===== config.mk =====
export PLATFORM = asap7
export DESIGN_NAME = mc_controller_flat
export DESIGN_NICKNAME = d
export VERILOG_FILES = /design/src/rtl/mc_controller_if.sv /design/src/rtl/mc_controller.sv /design/src/flat_wrapper.sv
export SDC_FILE = /design/constraint.sdc
export NUM_CORES = 1
export LEC_CHECK = 0
export BUFFER_PORTS_ARGS = -buffer_cell BUFx2_ASAP7_75t_R
export CAP_MARGIN = 20
export CORE_MARGIN = 0.5
export CORE_UTILIZATION = 58
export CORNER = BC
export CTS_CLUSTER_SIZE = 14
export DETAILED_ROUTE_END_ITERATION = 10
export PLACE_DENSITY = 0.95
export SYNTH_ARGS = -nofsm -noshare
export SYNTH_HDL_FRONTEND = slang
export SYNTH_SLANG_ARGS = --single-unit

===== constraint.sdc =====
# times in ps, capacitances in fF
create_clock -name clk -period 315 [get_ports clk]
set_input_delay 0 -clock clk [delete_from_list [all_inputs] [get_ports clk]]
set_output_delay 0 -clock clk [all_outputs]
set_load 5 [all_outputs]

===== src/rtl/mc_controller_if.sv =====
// Handshake and strobe bundle between the multi-cycle MIPS control FSM and its datapath.
// master: controller side (samples IR fields and mem_ready, drives every strobe).
// slave: datapath/memory side (drives IR fields and mem_ready, consumes strobes).
interface mc_controller_if;
  logic [5:0] opcode;
  logic [5:0] funct;
  logic       mem_ready;
  logic       PCWrite;
  logic       PCWriteCond;
  logic       IorD;
  logic       MemRead;
  logic       MemWrite;
  logic       IRWrite;
  logic       RegWrite;
  logic       RegDst;
  logic       MemtoReg;
  logic       ALUSrcA;
  logic [1:0] ALUSrcB;
  logic [1:0] PCSource;
  logic [2:0] ALUControl;
  logic       instr_done;
  logic       illegal;
  logic [3:0] state;

  modport master (
    input  opcode, funct, mem_ready,
    output PCWrite, PCWriteCond, IorD, MemRead, MemWrite, IRWrite, RegWrite,
           RegDst, MemtoReg, ALUSrcA, ALUSrcB, PCSource, ALUControl,
           instr_done, illegal, state
  );

  modport slave (
    output opcode, funct, mem_ready,
    input  PCWrite, PCWriteCond, IorD, MemRead, MemWrite, IRWrite, RegWrite,
           RegDst, MemtoReg, ALUSrcA, ALUSrcB, PCSource, ALUControl,
           instr_done, illegal, state
  );
endinterface


===== src/rtl/mc_controller.sv =====
// Moore control FSM sequencing the multi-cycle MIPS datapath (lw, sw, R-type, beq, addi, j).
// Ports: clk, reset (async, active-high), bus (mc_controller_if.master: IR fields, mem_ready, strobes, state).
// Strobes are registered from the next state; only mem_ready-qualified strobes and illegal are gated combinationally.
module mc_controller (
  input logic             clk,
  input logic             reset,
  mc_controller_if.master bus
);

  typedef enum logic [3:0] {
    S_RESET   = 4'd0,
    S_FETCH   = 4'd1,
    S_DECODE  = 4'd2,
    S_MEMADR  = 4'd3,
    S_MEMRD   = 4'd4,
    S_MEMWB   = 4'd5,
    S_MEMWR   = 4'd6,
    S_RTYPEEX = 4'd7,
    S_RTYPEWB = 4'd8,
    S_BEQEX   = 4'd9,
    S_ADDIEX  = 4'd10,
    S_ADDIWB  = 4'd11,
    S_JEX     = 4'd12
  } state_t;

  localparam logic [5:0] OP_R    = 6'b000000;
  localparam logic [5:0] OP_LW   = 6'b100011;
  localparam logic [5:0] OP_SW   = 6'b101011;
  localparam logic [5:0] OP_BEQ  = 6'b000100;
  localparam logic [5:0] OP_ADDI = 6'b001000;
  localparam logic [5:0] OP_J    = 6'b000010;

  localparam logic [2:0] ALU_ADD = 3'b000;
  localparam logic [2:0] ALU_SUB = 3'b001;
  localparam logic [2:0] ALU_AND = 3'b010;
  localparam logic [2:0] ALU_OR  = 3'b011;
  localparam logic [2:0] ALU_SLT = 3'b100;

  // Per-state control word. in_fetch/in_memwr/in_decode are markers that let
  // the mem_ready- and opcode-dependent strobes be formed without a state compare.
  typedef struct packed {
    logic       pc_write;
    logic       pc_write_cond;
    logic       iord;
    logic       mem_read;
    logic       mem_write;
    logic       reg_write;
    logic       reg_dst;
    logic       mem_to_reg;
    logic       alu_src_a;
    logic [1:0] alu_src_b;
    logic [1:0] pc_source;
    logic [2:0] alu_ctl;
    logic       done;
    logic       in_fetch;
    logic       in_decode;
    logic       in_memwr;
  } ctl_t;

  function automatic logic funct_ok(input logic [5:0] f);
    return (f == 6'b100000) || (f == 6'b100010) || (f == 6'b100100) ||
           (f == 6'b100101) || (f == 6'b101010);
  endfunction

  function automatic logic [2:0] funct_alu(input logic [5:0] f);
    logic [2:0] a;
    case (f)
      6'b100010: a = ALU_SUB;
      6'b100100: a = ALU_AND;
      6'b100101: a = ALU_OR;
      6'b101010: a = ALU_SLT;
      default:   a = ALU_ADD;
    endcase
    return a;
  endfunction

  function automatic ctl_t ctl_of(input state_t s, input logic [2:0] rt_alu);
    ctl_t c;
    c = '0;
    case (s)
      S_FETCH:   begin c.mem_read = 1'b1; c.alu_src_b = 2'b01; c.in_fetch = 1'b1; end
      // Branch target is computed speculatively into ALUOut here.
      S_DECODE:  begin c.alu_src_b = 2'b11; c.in_decode = 1'b1; end
      S_MEMADR:  begin c.alu_src_a = 1'b1; c.alu_src_b = 2'b10; end
      S_MEMRD:   begin c.iord = 1'b1; c.mem_read = 1'b1; end
      S_MEMWB:   begin c.mem_to_reg = 1'b1; c.reg_write = 1'b1; c.done = 1'b1; end
      S_MEMWR:   begin c.iord = 1'b1; c.mem_write = 1'b1; c.in_memwr = 1'b1; end
      S_RTYPEEX: begin c.alu_src_a = 1'b1; c.alu_ctl = rt_alu; end
      // ALU op held through writeback so the result stays stable while written.
      S_RTYPEWB: begin c.reg_dst = 1'b1; c.reg_write = 1'b1; c.done = 1'b1; c.alu_ctl = rt_alu; end
      S_BEQEX:   begin
        c.alu_src_a = 1'b1; c.alu_ctl = ALU_SUB; c.pc_write_cond = 1'b1;
        c.pc_source = 2'b01; c.done = 1'b1;
      end
      S_ADDIEX:  begin c.alu_src_a = 1'b1; c.alu_src_b = 2'b10; end
      S_ADDIWB:  begin c.reg_write = 1'b1; c.done = 1'b1; end
      S_JEX:     begin c.pc_write = 1'b1; c.pc_source = 2'b10; c.done = 1'b1; end
      default:   c = '0;
    endcase
    return c;
  endfunction

  state_t     r_state;
  ctl_t       r_ctl;
  state_t     w_next;
  logic       w_is_r;
  logic       w_is_lw;
  logic       w_is_sw;
  logic       w_legal;
  logic [2:0] w_rt_alu;

  assign w_is_r   = (bus.opcode == OP_R);
  assign w_is_lw  = (bus.opcode == OP_LW);
  assign w_is_sw  = (bus.opcode == OP_SW);
  assign w_rt_alu = funct_alu(bus.funct);
  assign w_legal  = w_is_lw || w_is_sw || (bus.opcode == OP_BEQ) ||
                    (bus.opcode == OP_ADDI) || (bus.opcode == OP_J) ||
                    (w_is_r && funct_ok(bus.funct));

  always_comb begin
    w_next = S_FETCH;
    case (r_state)
      S_RESET:   w_next = S_FETCH;
      S_FETCH:   w_next = bus.mem_ready ? S_DECODE : S_FETCH;
      S_DECODE: begin
        if (w_is_lw || w_is_sw)                       w_next = S_MEMADR;
        else if (w_is_r && funct_ok(bus.funct))       w_next = S_RTYPEEX;
        else if (bus.opcode == OP_BEQ)                w_next = S_BEQEX;
        else if (bus.opcode == OP_ADDI)               w_next = S_ADDIEX;
        else if (bus.opcode == OP_J)                  w_next = S_JEX;
        else                                          w_next = S_FETCH;
      end
      S_MEMADR:  w_next = w_is_lw ? S_MEMRD : (w_is_sw ? S_MEMWR : S_FETCH);
      S_MEMRD:   w_next = bus.mem_ready ? S_MEMWB : S_MEMRD;
      S_MEMWB:   w_next = S_FETCH;
      S_MEMWR:   w_next = bus.mem_ready ? S_FETCH : S_MEMWR;
      S_RTYPEEX: w_next = S_RTYPEWB;
      S_RTYPEWB: w_next = S_FETCH;
      S_BEQEX:   w_next = S_FETCH;
      S_ADDIEX:  w_next = S_ADDIWB;
      S_ADDIWB:  w_next = S_FETCH;
      S_JEX:     w_next = S_FETCH;
      default:   w_next = S_FETCH;
    endcase
  end

  // Control word is registered alongside the state it belongs to, so the
  // strobes come straight off flops. funct is stable when entering RTYPEEX.
  always_ff @(posedge clk or posedge reset) begin
    if (reset) begin
      r_state <= S_RESET;
      r_ctl   <= '0;
    end else begin
      r_state <= w_next;
      r_ctl   <= ctl_of(w_next, w_rt_alu);
    end
  end

  // Fetch commits PC/IR, and a store retires, only in the cycle memory completes.
  assign bus.PCWrite     = r_ctl.pc_write | (r_ctl.in_fetch & bus.mem_ready);
  assign bus.IRWrite     = r_ctl.in_fetch & bus.mem_ready;
  assign bus.instr_done  = r_ctl.done | (r_ctl.in_memwr & bus.mem_ready);
  assign bus.illegal     = r_ctl.in_decode & ~w_legal;
  assign bus.PCWriteCond = r_ctl.pc_write_cond;
  assign bus.IorD        = r_ctl.iord;
  assign bus.MemRead     = r_ctl.mem_read;
  assign bus.MemWrite    = r_ctl.mem_write;
  assign bus.RegWrite    = r_ctl.reg_write;
  assign bus.RegDst      = r_ctl.reg_dst;
  assign bus.MemtoReg    = r_ctl.mem_to_reg;
  assign bus.ALUSrcA     = r_ctl.alu_src_a;
  assign bus.ALUSrcB     = r_ctl.alu_src_b;
  assign bus.PCSource    = r_ctl.pc_source;
  assign bus.ALUControl  = r_ctl.alu_ctl;
  assign bus.state       = r_state;

endmodule

===== src/flat_wrapper.sv =====
// flat-port wrapper written by rule: the top's interface ports become plain ports
module mc_controller_flat 
  (clk, reset, bus_opcode, bus_funct, bus_mem_ready, bus_PCWrite, bus_PCWriteCond, bus_IorD, bus_MemRead, bus_MemWrite, bus_IRWrite, bus_RegWrite, bus_RegDst, bus_MemtoReg, bus_ALUSrcA, bus_ALUSrcB, bus_PCSource, bus_ALUControl, bus_instr_done, bus_illegal, bus_state);
  mc_controller_if bus_i ();
  input logic clk;
  input logic reset;
  input wire logic [$bits(bus_i.opcode)-1:0] bus_opcode;
  input wire logic [$bits(bus_i.funct)-1:0] bus_funct;
  input wire logic [$bits(bus_i.mem_ready)-1:0] bus_mem_ready;
  output wire logic [$bits(bus_i.PCWrite)-1:0] bus_PCWrite;
  output wire logic [$bits(bus_i.PCWriteCond)-1:0] bus_PCWriteCond;
  output wire logic [$bits(bus_i.IorD)-1:0] bus_IorD;
  output wire logic [$bits(bus_i.MemRead)-1:0] bus_MemRead;
  output wire logic [$bits(bus_i.MemWrite)-1:0] bus_MemWrite;
  output wire logic [$bits(bus_i.IRWrite)-1:0] bus_IRWrite;
  output wire logic [$bits(bus_i.RegWrite)-1:0] bus_RegWrite;
  output wire logic [$bits(bus_i.RegDst)-1:0] bus_RegDst;
  output wire logic [$bits(bus_i.MemtoReg)-1:0] bus_MemtoReg;
  output wire logic [$bits(bus_i.ALUSrcA)-1:0] bus_ALUSrcA;
  output wire logic [$bits(bus_i.ALUSrcB)-1:0] bus_ALUSrcB;
  output wire logic [$bits(bus_i.PCSource)-1:0] bus_PCSource;
  output wire logic [$bits(bus_i.ALUControl)-1:0] bus_ALUControl;
  output wire logic [$bits(bus_i.instr_done)-1:0] bus_instr_done;
  output wire logic [$bits(bus_i.illegal)-1:0] bus_illegal;
  output wire logic [$bits(bus_i.state)-1:0] bus_state;
  assign bus_i.opcode = bus_opcode;
  assign bus_i.funct = bus_funct;
  assign bus_i.mem_ready = bus_mem_ready;
  assign bus_PCWrite = bus_i.PCWrite;
  assign bus_PCWriteCond = bus_i.PCWriteCond;
  assign bus_IorD = bus_i.IorD;
  assign bus_MemRead = bus_i.MemRead;
  assign bus_MemWrite = bus_i.MemWrite;
  assign bus_IRWrite = bus_i.IRWrite;
  assign bus_RegWrite = bus_i.RegWrite;
  assign bus_RegDst = bus_i.RegDst;
  assign bus_MemtoReg = bus_i.MemtoReg;
  assign bus_ALUSrcA = bus_i.ALUSrcA;
  assign bus_ALUSrcB = bus_i.ALUSrcB;
  assign bus_PCSource = bus_i.PCSource;
  assign bus_ALUControl = bus_i.ALUControl;
  assign bus_instr_done = bus_i.instr_done;
  assign bus_illegal = bus_i.illegal;
  assign bus_state = bus_i.state;
  mc_controller u_core (.clk(clk), .reset(reset), .bus(bus_i));
endmodule

==> results.cfg, run 1 <==
[status]
status = finished clean

[yosys]
syn-cell-area_sq_um = 20.3
netlist_instances = 154
yosys_warnings = 1
async_reset_ff_share_pct = 100
synth-seq-cells = 21
yosys.area.top_type = DFFASRHQNx1
synth_top_area_share_pct = 39.1
netlist_top_cells_area = DFFASRHQNx1, INVx1, AND4x1
netlist-cell-type-count = 35
synth.avg_cell_area_sq_um = 0.132
seq_area_frac_synth_pct = 39.1
yosysMostFrequentCell = INVx1
synth_top_flop_cell = DFFASRHQNx1
ys_top_cells_by_count = INVx1, DFFASRHQNx1, BUFx2

[clocking]
path_clk_slew_ps = 23
cts_tree = built
clockBufferDepth = 2
cts_inserted_buffers = 3
htreeDepth = 1
clockRootBuffer = BUFx2
clock_latency_ps = 33
cts.sink_count = 21

[final_layout]
diodes = 0
layout-drive-gt1-share_pct = 39.2
nNetsFinal = 225
final_cells = 251
utilization_pct = 74.6
area_growth_pct = 21.3

[timing]
fmaxAchievable_mhz = 3860
period_needed_ps = 259
finalWorstSetupSlack_ps = 56.1
slew_headroom_pct = 62.1
finalSetupViolCount = 0
skew_ps = 2.42
drv_slew = 0
rsz0062_at_grt = no
fin_crit_sh_pct = 82.2
setup-tns-final_ps = 0
hold_viol_final = 0
worst_slew_pin_slew_ps = 121

[critical_path]
crit_required_ps = 336
critical_path.cell_chain = OR2x2, OA31x2, OA211x2, OR4x1, AO21x1, AND5x1, BUFx2
worstPathArrival_ps = 280
start_kind = flip-flop
worst_setup_path_end_kind = flip-flop
cp_slowest_cell = DFFASRHQNx1
crit_fanout = 10
worst-setup-path-type = flip-flop to flip-flop
crit_start = u_core.bus.state[0]
cp_slowest_stage_delay_ps = 78
rr_startpoint = u_core.bus.state[0]

[place]
gp_congestion = 0.484
port_buffers = 37
dpl.hpwl_um = 276
dp_cells = 237
place_ws_ps = 69.5

[pwr]
irDropWorstVdd_mv = 8.94
power_frac_clock_pct = 12.7
p_sw_mw = 0.153
swShare_pct = 43.7
power.internal_mw = 0.197
leakage_nw = 12.3
power_frac_seq_pct = 32.8
power.total_mw = 0.351
powerDensity_nw_per_um2 = 14200
p_comb_share_pct = 54.5

[floorplanning]
die_area_sq_um = 47.9
num_io_pins = 38
die_h_um = 6.92
fp.dieW_um = 6.92
rows = 21
coreArea_sq_um = 33.1
start_util_pct = 61.5

[drt]
drc_errors = 0
viasPerCell = 5.95
drt_iter0_markers = 29
detail-route-antenna-nets = 0
vias = 1493
dr.pass1.iters = 2
postRouteWirelength_um = 345
wl_per_cell_um = 1.37

[global_route]
m2_usage_pct = 19.1
grt_usage_pct = 9.45
grt_use_m4_pct = 1.65
grt_pass1_wl_um = 597
gr-max-usage-layer = M3
grt_use_m3_pct = 21.8
grt_overflow_total = 0
grt_max_degree = 22
grt_pass1_vias = 1460

[min_path]
hp-class = input pin to flip-flop
min_from = bus_mem_ready

[job]
maxCapViolCount = 0
## power by group through the flow
| stage | sequential (mW) | combinational, mW | clock (mW) |
|---|---|---|---|
| after floorplan | 0.100 | 0.189 | 0 |
| after global placement | 0.116 | 0.185 | 0 |
| after detailed placement | 0.117 | 0.188 | 0 |
| after CTS | 0.115 | 0.190 | 0.0451 |
| after global routing | 0.117 | 0.198 | 0.0471 |
| final | 0.115 | 0.191 | 0.0446 |
## registers in the layout, summed over array words and instances, names as in the netlist
name,count
u_core.bus.ALUControl,3
u_core.bus.ALUSrcA,1
u_core.bus.ALUSrcB,2
u_core.bus.IorD,1
u_core.bus.MemRead,1
u_core.bus.MemtoReg,1
u_core.bus.PCWriteCond,1
u_core.bus.RegDst,1
u_core.bus.RegWrite,1
u_core.bus.state,4
u_core.r_ctl,5
## path summary, 6_finish.rpt
| check | to | slack [ps] | depth (start not counted) |
|---|---|---|---|
| hold / removal | u_core.bus.MemtoReg | 2 | 3 |
| hold reg to reg | u_core.bus.RegWrite | 68 | 1 |
| max in group asynchronous | u_core.bus.state[1] | 290 | 3 |
| min in group asynchronous | u_core.r_ctl[1] | 4 | 3 |
| setup reg to reg | u_core.bus.ALUControl[2] | 56 | 7 |
| setup / recovery | u_core.bus.ALUControl[2] | 56 | 7 |
## final cells by class
type,count,area [sq um]
Clock buffer,4,0.292
Fill cell,163,8.40
Inverter,35,1.87
Multi-Input combinational cell,81,8.98
Sequential cell,21,7.96
Tap cell,42,1.22
Tie cell,21,0.919
Timing Repair Buffer,47,3.43
## per-stage QoR
step           hold slack, ps  instance area, sq um
2_1_floorplan            2.09                  21.2
3_5_place_dp             16.5                  23.6
5_1_grt                  2.62                  24.7
6_report                 1.93                  24.7
4_1_cts                  1.59                  24.7
3_3_place_gp             16.0                  23.6
## metal layers
| metal | up-vias | wire length [um] |
|---|---|---|
| M1 | 598 | - |
| M2 | 782 | 114 |
| M3 | 90 | 189 |
| M4 | 23 | 26 |
| M5 | 0 | 14 |
| M6 | 0 | 0 |
| M7 | - | 0 |
## cells in the final DEF, fill, tap and decap left out
| cell type | instances |
|---|---|
| AO211x2 | 1 |
| AND4x1 | 9 |
| OAI21x1 | 3 |
| NOR3x1 | 2 |
| AO31x2 | 2 |
| OR2x2 | 4 |
| INVx1 | 29 |
| INVx8 | 1 |
| OA31x2 | 1 |
| OR4x1 | 3 |
| AO32x1 | 1 |
| XNOR2x2 | 2 |
| INVx5 | 1 |
| AO21x1 | 9 |
| AO22x1 | 1 |
| OA211x2 | 4 |
| INVx2 | 1 |
| BUFx2 | 51 |
| OR5x1 | 1 |
| AND5x2 | 1 |
| AND5x1 | 5 |
| AND3x1 | 6 |
| INVx6 | 1 |
| OR3x1 | 5 |
| DFFASRHQNx1 | 21 |
| AOI21x1 | 1 |
| NOR2x1 | 6 |
| TIEHIx1 | 21 |
| AND2x2 | 6 |
| INVx4 | 2 |
| OA21x2 | 4 |
| AOI22x1 | 2 |
| NAND2x1 | 2 |
## worst max-delay path, delay by kind of cell (launching register included)
kind	cells	cell delay (ps)
buf+inv	1	14
flops	1	78
compound gates	3	65
simple gates	3	88
## logic make-up after synthesis
group	share of synthesized area, %
buffers and inverters	16.5
AND/OR/NAND/NOR	24.9
AO/OA/AOI/OAI	17.6
flip-flops	39.1
XOR/XNOR	1.58
other	0.215
## what timing repair did
action	in CTS	in global routing
resized for setup	0	0
endpoints found under the hold margin	26	0
hold buffers	10	0
setup buffers	0	0
Power figures use the tool's default switching activity.
==> run 2: changes to the inputs <==
CORE_UTILIZATION = 49   (was 58)
PLACE_DENSITY = 0.89   (was 0.95)
clock period = 230 ps   (was 315 ps; I/O delays follow)
==> run 2 against run 1 <==
  * The flow now finishes with violations (hold timing)
  * Via count is 1.1% higher
  * Maximum frequency is 16% higher
  * Wire length is 3.5% lower
  * Clock skew is 1.1 ps higher
  * First-iteration DRC count is 62% higher
  * Sequential cell count stayed put
  * Register-to-register slack worse by 49 ps
  * Global-route usage is 1.4 points lower
  * Power is 45% higher
  * Final cell count is 6.0% higher
  * Clock power is 49% higher
  * Die area is 16% higher
  * Largest cell class unchanged
==> results.cfg, run 2 (synthesis results as in run 1) <==
[critical_path]
worst_setup_path_end_kind = flip-flop
crit_required_ps = 254
worst-setup-path-type = flip-flop to flip-flop
start_kind = flip-flop
worstPathArrival_ps = 247
crit_fanout = 10

[final_layout]
diodes = 0
fillers = 202
layout-drive-gt1-share_pct = 42.7
top_register = u_core.r_ctl
area_growth_pct = 27.3
layout_common_cells = BUFx2, INVx1, DFFASRHQNx1, TIEHIx1
nNetsFinal = 236
largest_reg_flops = 5
final_cells = 266
layout_commonest_cell = BUFx2

[timing]
slew_headroom_pct = 60.7
setup-tns-final_ps = 0
period_needed_ps = 223
finalSetupViolCount = 0
skew_ps = 3.52
fin_crit_sh_pct = 97.0
hold_viol_final = 5
worst_slew_pin_slew_ps = 126
fin_worst_hold_slack_ps = -1.07
fmaxAchievable_mhz = 4480
drv_slew = 0
rsz0062_at_grt = no
finalWorstSetupSlack_ps = 7.00

[clocking]
cts.sink_count = 21
htreeDepth = 1
clockRootBuffer = BUFx2
clock_latency_ps = 36
clockBufferDepth = 2
cts_inserted_buffers = 3
path_clk_slew_ps = 29
post-cts-setup-buffers = 0
cts_tree = built

[status]
violations = hold timing
status = finished, violations left

[global_route]
grt_usage_pct = 8.03
grt_overflow_total = 0
grt_pass1_wl_um = 588
grt_pass1_vias = 1431
grt_max_degree = 22

[pwr]
irDropWorstVdd_mv = 6.07
powerDensity_nw_per_um2 = 19600
leakage_nw = 13.6

[floorplanning]
rows = 23
coreArea_sq_um = 39.6
die_area_sq_um = 55.4
fp.dieW_um = 7.44
die_h_um = 7.44
start_util_pct = 51.4
num_io_pins = 38

[drt]
route.m3.wl_um = 172
wl_per_cell_um = 1.25
wl_m4_um = 26
m2Wirelength_um = 122
detail-route-antenna-nets = 0
vias = 1510
drc_errors = 0
drt_iter0_markers = 47
viasPerCell = 5.68
dr.pass1.iters = 3
postRouteWirelength_um = 333

[min_path]
hp-class = input pin to async pin

[place]
dp_cells = 248
place_ws_ps = 11.5
gp_congestion = 0.494
port_buffers = 37
dpl.hpwl_um = 258

[job]
maxCapViolCount = 0
## run 2: changes by cell type in the layout (fill, tap and decap cells not counted), sizes merged
cell | before | now
BUF | 51 | 61
INV | 35 | 36
## run 2: routing by layer
metal / part of all wire, % / up-vias / GRT usage, %
M6: 0 / 0 / 0
M4: 7.8 / 20 / 2.58
M7: 0 / - / 0
M2: 37 / 799 / 16.6
M5: 3.6 / 0 / 2.95
M1: - / 620 / -
M3: 52 / 71 / 17.0
## run 2: area by class of cell
type,count,area (sq um),area share [%]
Sequential cell,21,7.96,30.7
Clock buffer,3,0.219,0.845
Inverter,35,1.87,7.21
Tie cell,21,0.919,3.55
Multi-Input combinational cell,81,9.00,34.7
Tap cell,46,1.34,5.18
Clock inverter,1,0.0875,0.338
Timing Repair Buffer,58,4.51,17.4
## run 2: critical path: stages, from the launching register on
cell and delay, ps:
DFFASRHQNx1 46, BUFx6f 20, INVx8 8, AND4x1 31, INVx4 7, OA211x2 34, INVx4 10, AND5x2 33
AO31x2 19
## run 2: worst paths after layout
kind	start	to	slack, ps	cells after the start
setup / recovery	u_core.bus.state[0]	u_core.bus.ALUControl[0]	7	8
hold / removal	reset	u_core.bus.ALUSrcA	-1	3
setup reg to reg	u_core.bus.state[0]	u_core.bus.ALUControl[0]	7	8
hold reg to reg	u_core.bus.state[2]	u_core.bus.RegWrite	51	2
max in group asynchronous	reset	u_core.bus.state[0]	206	3
min in group clk	bus_opcode[3]	u_core.r_ctl[0]	0.4	3
## run 2: power by group
| group | switching [mW] | internal, mW | leakage, nW | total, mW |
|---|---|---|---|---|
| Clock | 0.0457 | 0.0208 | 0.196 | 0.0666 |
| Sequential | 0.00809 | 0.127 | 2.20 | 0.135 |
| Combinational | 0.167 | 0.140 | 11.2 | 0.307 |
| Total | 0.221 | 0.288 | 13.6 | 0.509 |
## run 2: repair_timing
| item | CTS | global route |
|---|---|---|
| hold endpoints to repair | 26 | 0 |
| gates resized for setup | 0 | 1 |
| endpoints found under the setup margin | 0 | 1 |
| hold buffers | 14 | 0 |
## run 2: through the flow
step,area (sq um),power (mW),utilization [%],hold WS [ps]
CTS,25.9,0.507,65.4,0.709
global route,25.9,0.524,65.4,1.01
global placement,24.6,0.436,62.0,16.0
floorplan,21.2,0.396,-,2.09
finish,25.9,0.509,65.4,-1.07
detailed placement,24.6,0.438,62.0,16.1
==> run 3: changes to the inputs <==
--- a/config.mk
+++ b/config.mk
@@ -10,7 +10,8 @@
 export CORE_MARGIN = 0.5
-export CORE_UTILIZATION = 49
+export CORE_UTILIZATION = 50
 export CORNER = BC
+export CTS_BUF_LIST = BUFx8_ASAP7_75t_R
 export CTS_CLUSTER_SIZE = 14
 export DETAILED_ROUTE_END_ITERATION = 10
-export PLACE_DENSITY = 0.89
+export PLACE_DENSITY = 0.9
 export SYNTH_ARGS = -nofsm -noshare
==> constraint.sdc (replaced) <==
# times in ps, capacitances in fF
create_clock -name clk -period 230 [get_ports clk]
set_input_delay 23 -clock clk [delete_from_list [all_inputs] [get_ports clk]]
set_output_delay 23 -clock clk [all_outputs]
set_load 5 [all_outputs]
==> run 3 against run 2 <==
  * The flow now finishes without violations
  * Non-clock buffer count down 14
  * Critical path depth down 1
  * Power up 4.2%
  * Worst setup slack worse by 2.4 ps
  * Global-route usage about the same
  * Via count down 3.2%
  * Clock power up 53%
  * Wire length down 2.1%
  * Final cell count down 5.3%
  * Cell area down 3.0%
  * Utilization down 1.4 points
  * Combinational power down 5%
  * Critical path type unchanged
  * Critical endpoint is now u_core.bus.MemRead
  * Largest power group unchanged
==> results.cfg, run 3 (synthesis results as in run 1) <==
[min_path]
whs_path_depth = 2
hp-class = input pin to flip-flop

[clocking]
cts_inserted_buffers = 3
cts.sink_count = 21
clock_latency_ps = 34
htreeDepth = 1
hold_buffers = 0
post-cts-setup-buffers = 0
clockRootBuffer = BUFx8
clockBufferDepth = 2
cts_tree = built
path_clk_slew_ps = 12
post_cts_resized = 0

[drt]
detail-route-antenna-nets = 0
drc_errors = 0
dr.pass1.iters = 2
drt_iter0_markers = 21
wl_per_cell_um = 1.29
viasPerCell = 5.80
vias = 1461
postRouteWirelength_um = 326

[floorplanning]
die_h_um = 7.38
start_util_pct = 51.8
coreArea_sq_um = 39.2
num_io_pins = 38
die_area_sq_um = 54.4
rows = 23
fp.dieW_um = 7.38

[global_route]
grt_max_degree = 22
grt_pass1_vias = 1322
grt_usage_pct = 8.06
grt_pass1_wl_um = 548
grt_overflow_total = 0

[critical_path]
rrSetupSlack_ps = 5
cp_slowest_stage_delay_ps = 42
crit_fanout = 10
worstPathArrival_ps = 245
path_delay_family = simple AND/OR/NAND/NOR gates
start_kind = flip-flop
critical_path.cell_chain = BUFx6f, OR2x2, OA31x2, OA211x2, OR4x1, XNOR2x2, AND4x1
worst_setup_path_end_kind = flip-flop
worst-setup-path-type = flip-flop to flip-flop
crit_required_ps = 250
worst-path-stages = 7
cp_slowest_cell = DFFASRHQNx1
worst-r2r-cell-count = 7
crit_buf_inv = 1

[job]
maxCapViolCount = 0

[place]
postPlaceCellArea_sq_um = 24.6
dpl.hpwl_um = 274
port_buffers = 37
gp_congestion = 0.489

[timing]
slew_headroom_pct = 61.5
skew_ps = 1.65
fmaxAchievable_mhz = 4440
fin_crit_sh_pct = 98.0
drv_slew = 0
worst_slew_pin_slew_ps = 123
rsz0062_at_grt = no
setup-tns-final_ps = 0
period_needed_ps = 225
finalSetupViolCount = 0
hold_viol_final = 0

[final_layout]
layout_common_cells = BUFx2, INVx1, DFFASRHQNx1, TIEHIx1
fillers = 223
final_area_sq_um = 25.1
multi_input_area_sq_um = 8.98
largest_reg_flops = 5
area_growth_pct = 23.5
layout-drive-gt1-share_pct = 37.9
diodes = 0
top_register = u_core.r_ctl
seq_area_sq_um = 7.96
layout_commonest_cell = BUFx2
nNetsFinal = 222

[pwr]
irDropWorstVdd_mv = 7.32
leakage_nw = 13.2
powerDensity_nw_per_um2 = 21100

[status]
status = finished clean
==> run 3: cell type report <==
type                    instances  area share (%)
flip-flops and latches         21            31.7
inverters                      35            7.43
clock inverters                 1           0.174
well taps                      46            5.34
multi-input cells              81            35.8
repair buffers                 44            13.9
clock buffers                   3            2.09
tie cells                      21            3.66
==> run 3: worst paths after layout <==
path / startpoint / to
max: u_core.bus.state[0] / u_core.bus.MemRead
min: bus_funct[5] / u_core.bus.ALUControl[2]
max reg2reg: u_core.bus.state[0] / u_core.bus.MemRead
min reg2reg: u_core.bus.state[2] / u_core.bus.RegWrite
max in group asynchronous: reset / u_core.bus.state[2]
min in group asynchronous: reset / u_core.bus.PCWriteCond
==> run 3: through the flow <==
| step | util, % | instances | hold slack, ps | power [mW] | setup WS [ps] |
|---|---|---|---|---|---|
| after floorplan | - | 174 | 25.1 | 0.396 | 12.8 |
| after CTS | 64.0 | 252 | 3.19 | 0.532 | 5.98 |
| after detailed placement | 62.6 | 248 | 39.7 | 0.430 | 7.85 |
| after global placement | 62.6 | 248 | 39.0 | 0.428 | 8.61 |
| after global routing | 64.0 | 252 | 3.74 | 0.545 | 0.00522 |
| final | 64.0 | 252 | 3.01 | 0.530 | 4.63 |
==> run 3: report_power, final <==
part | leakage (nW) | internal (mW) | switching [mW]
registers | 2.20 | 0.128 | 0.00791
logic | 10.6 | 0.129 | 0.164
clock network | 0.473 | 0.0602 | 0.0414
total | 13.2 | 0.317 | 0.213
==> run 3: routing by layer <==
layer	global-route usage (%)	share of wire [%]	wire length, um
M2	17.7	36	116
M3	17.7	52	170
M5	2.40	4.3	14
M6	0	0	0
M4	1.37	7.7	25
M7	0	0	0
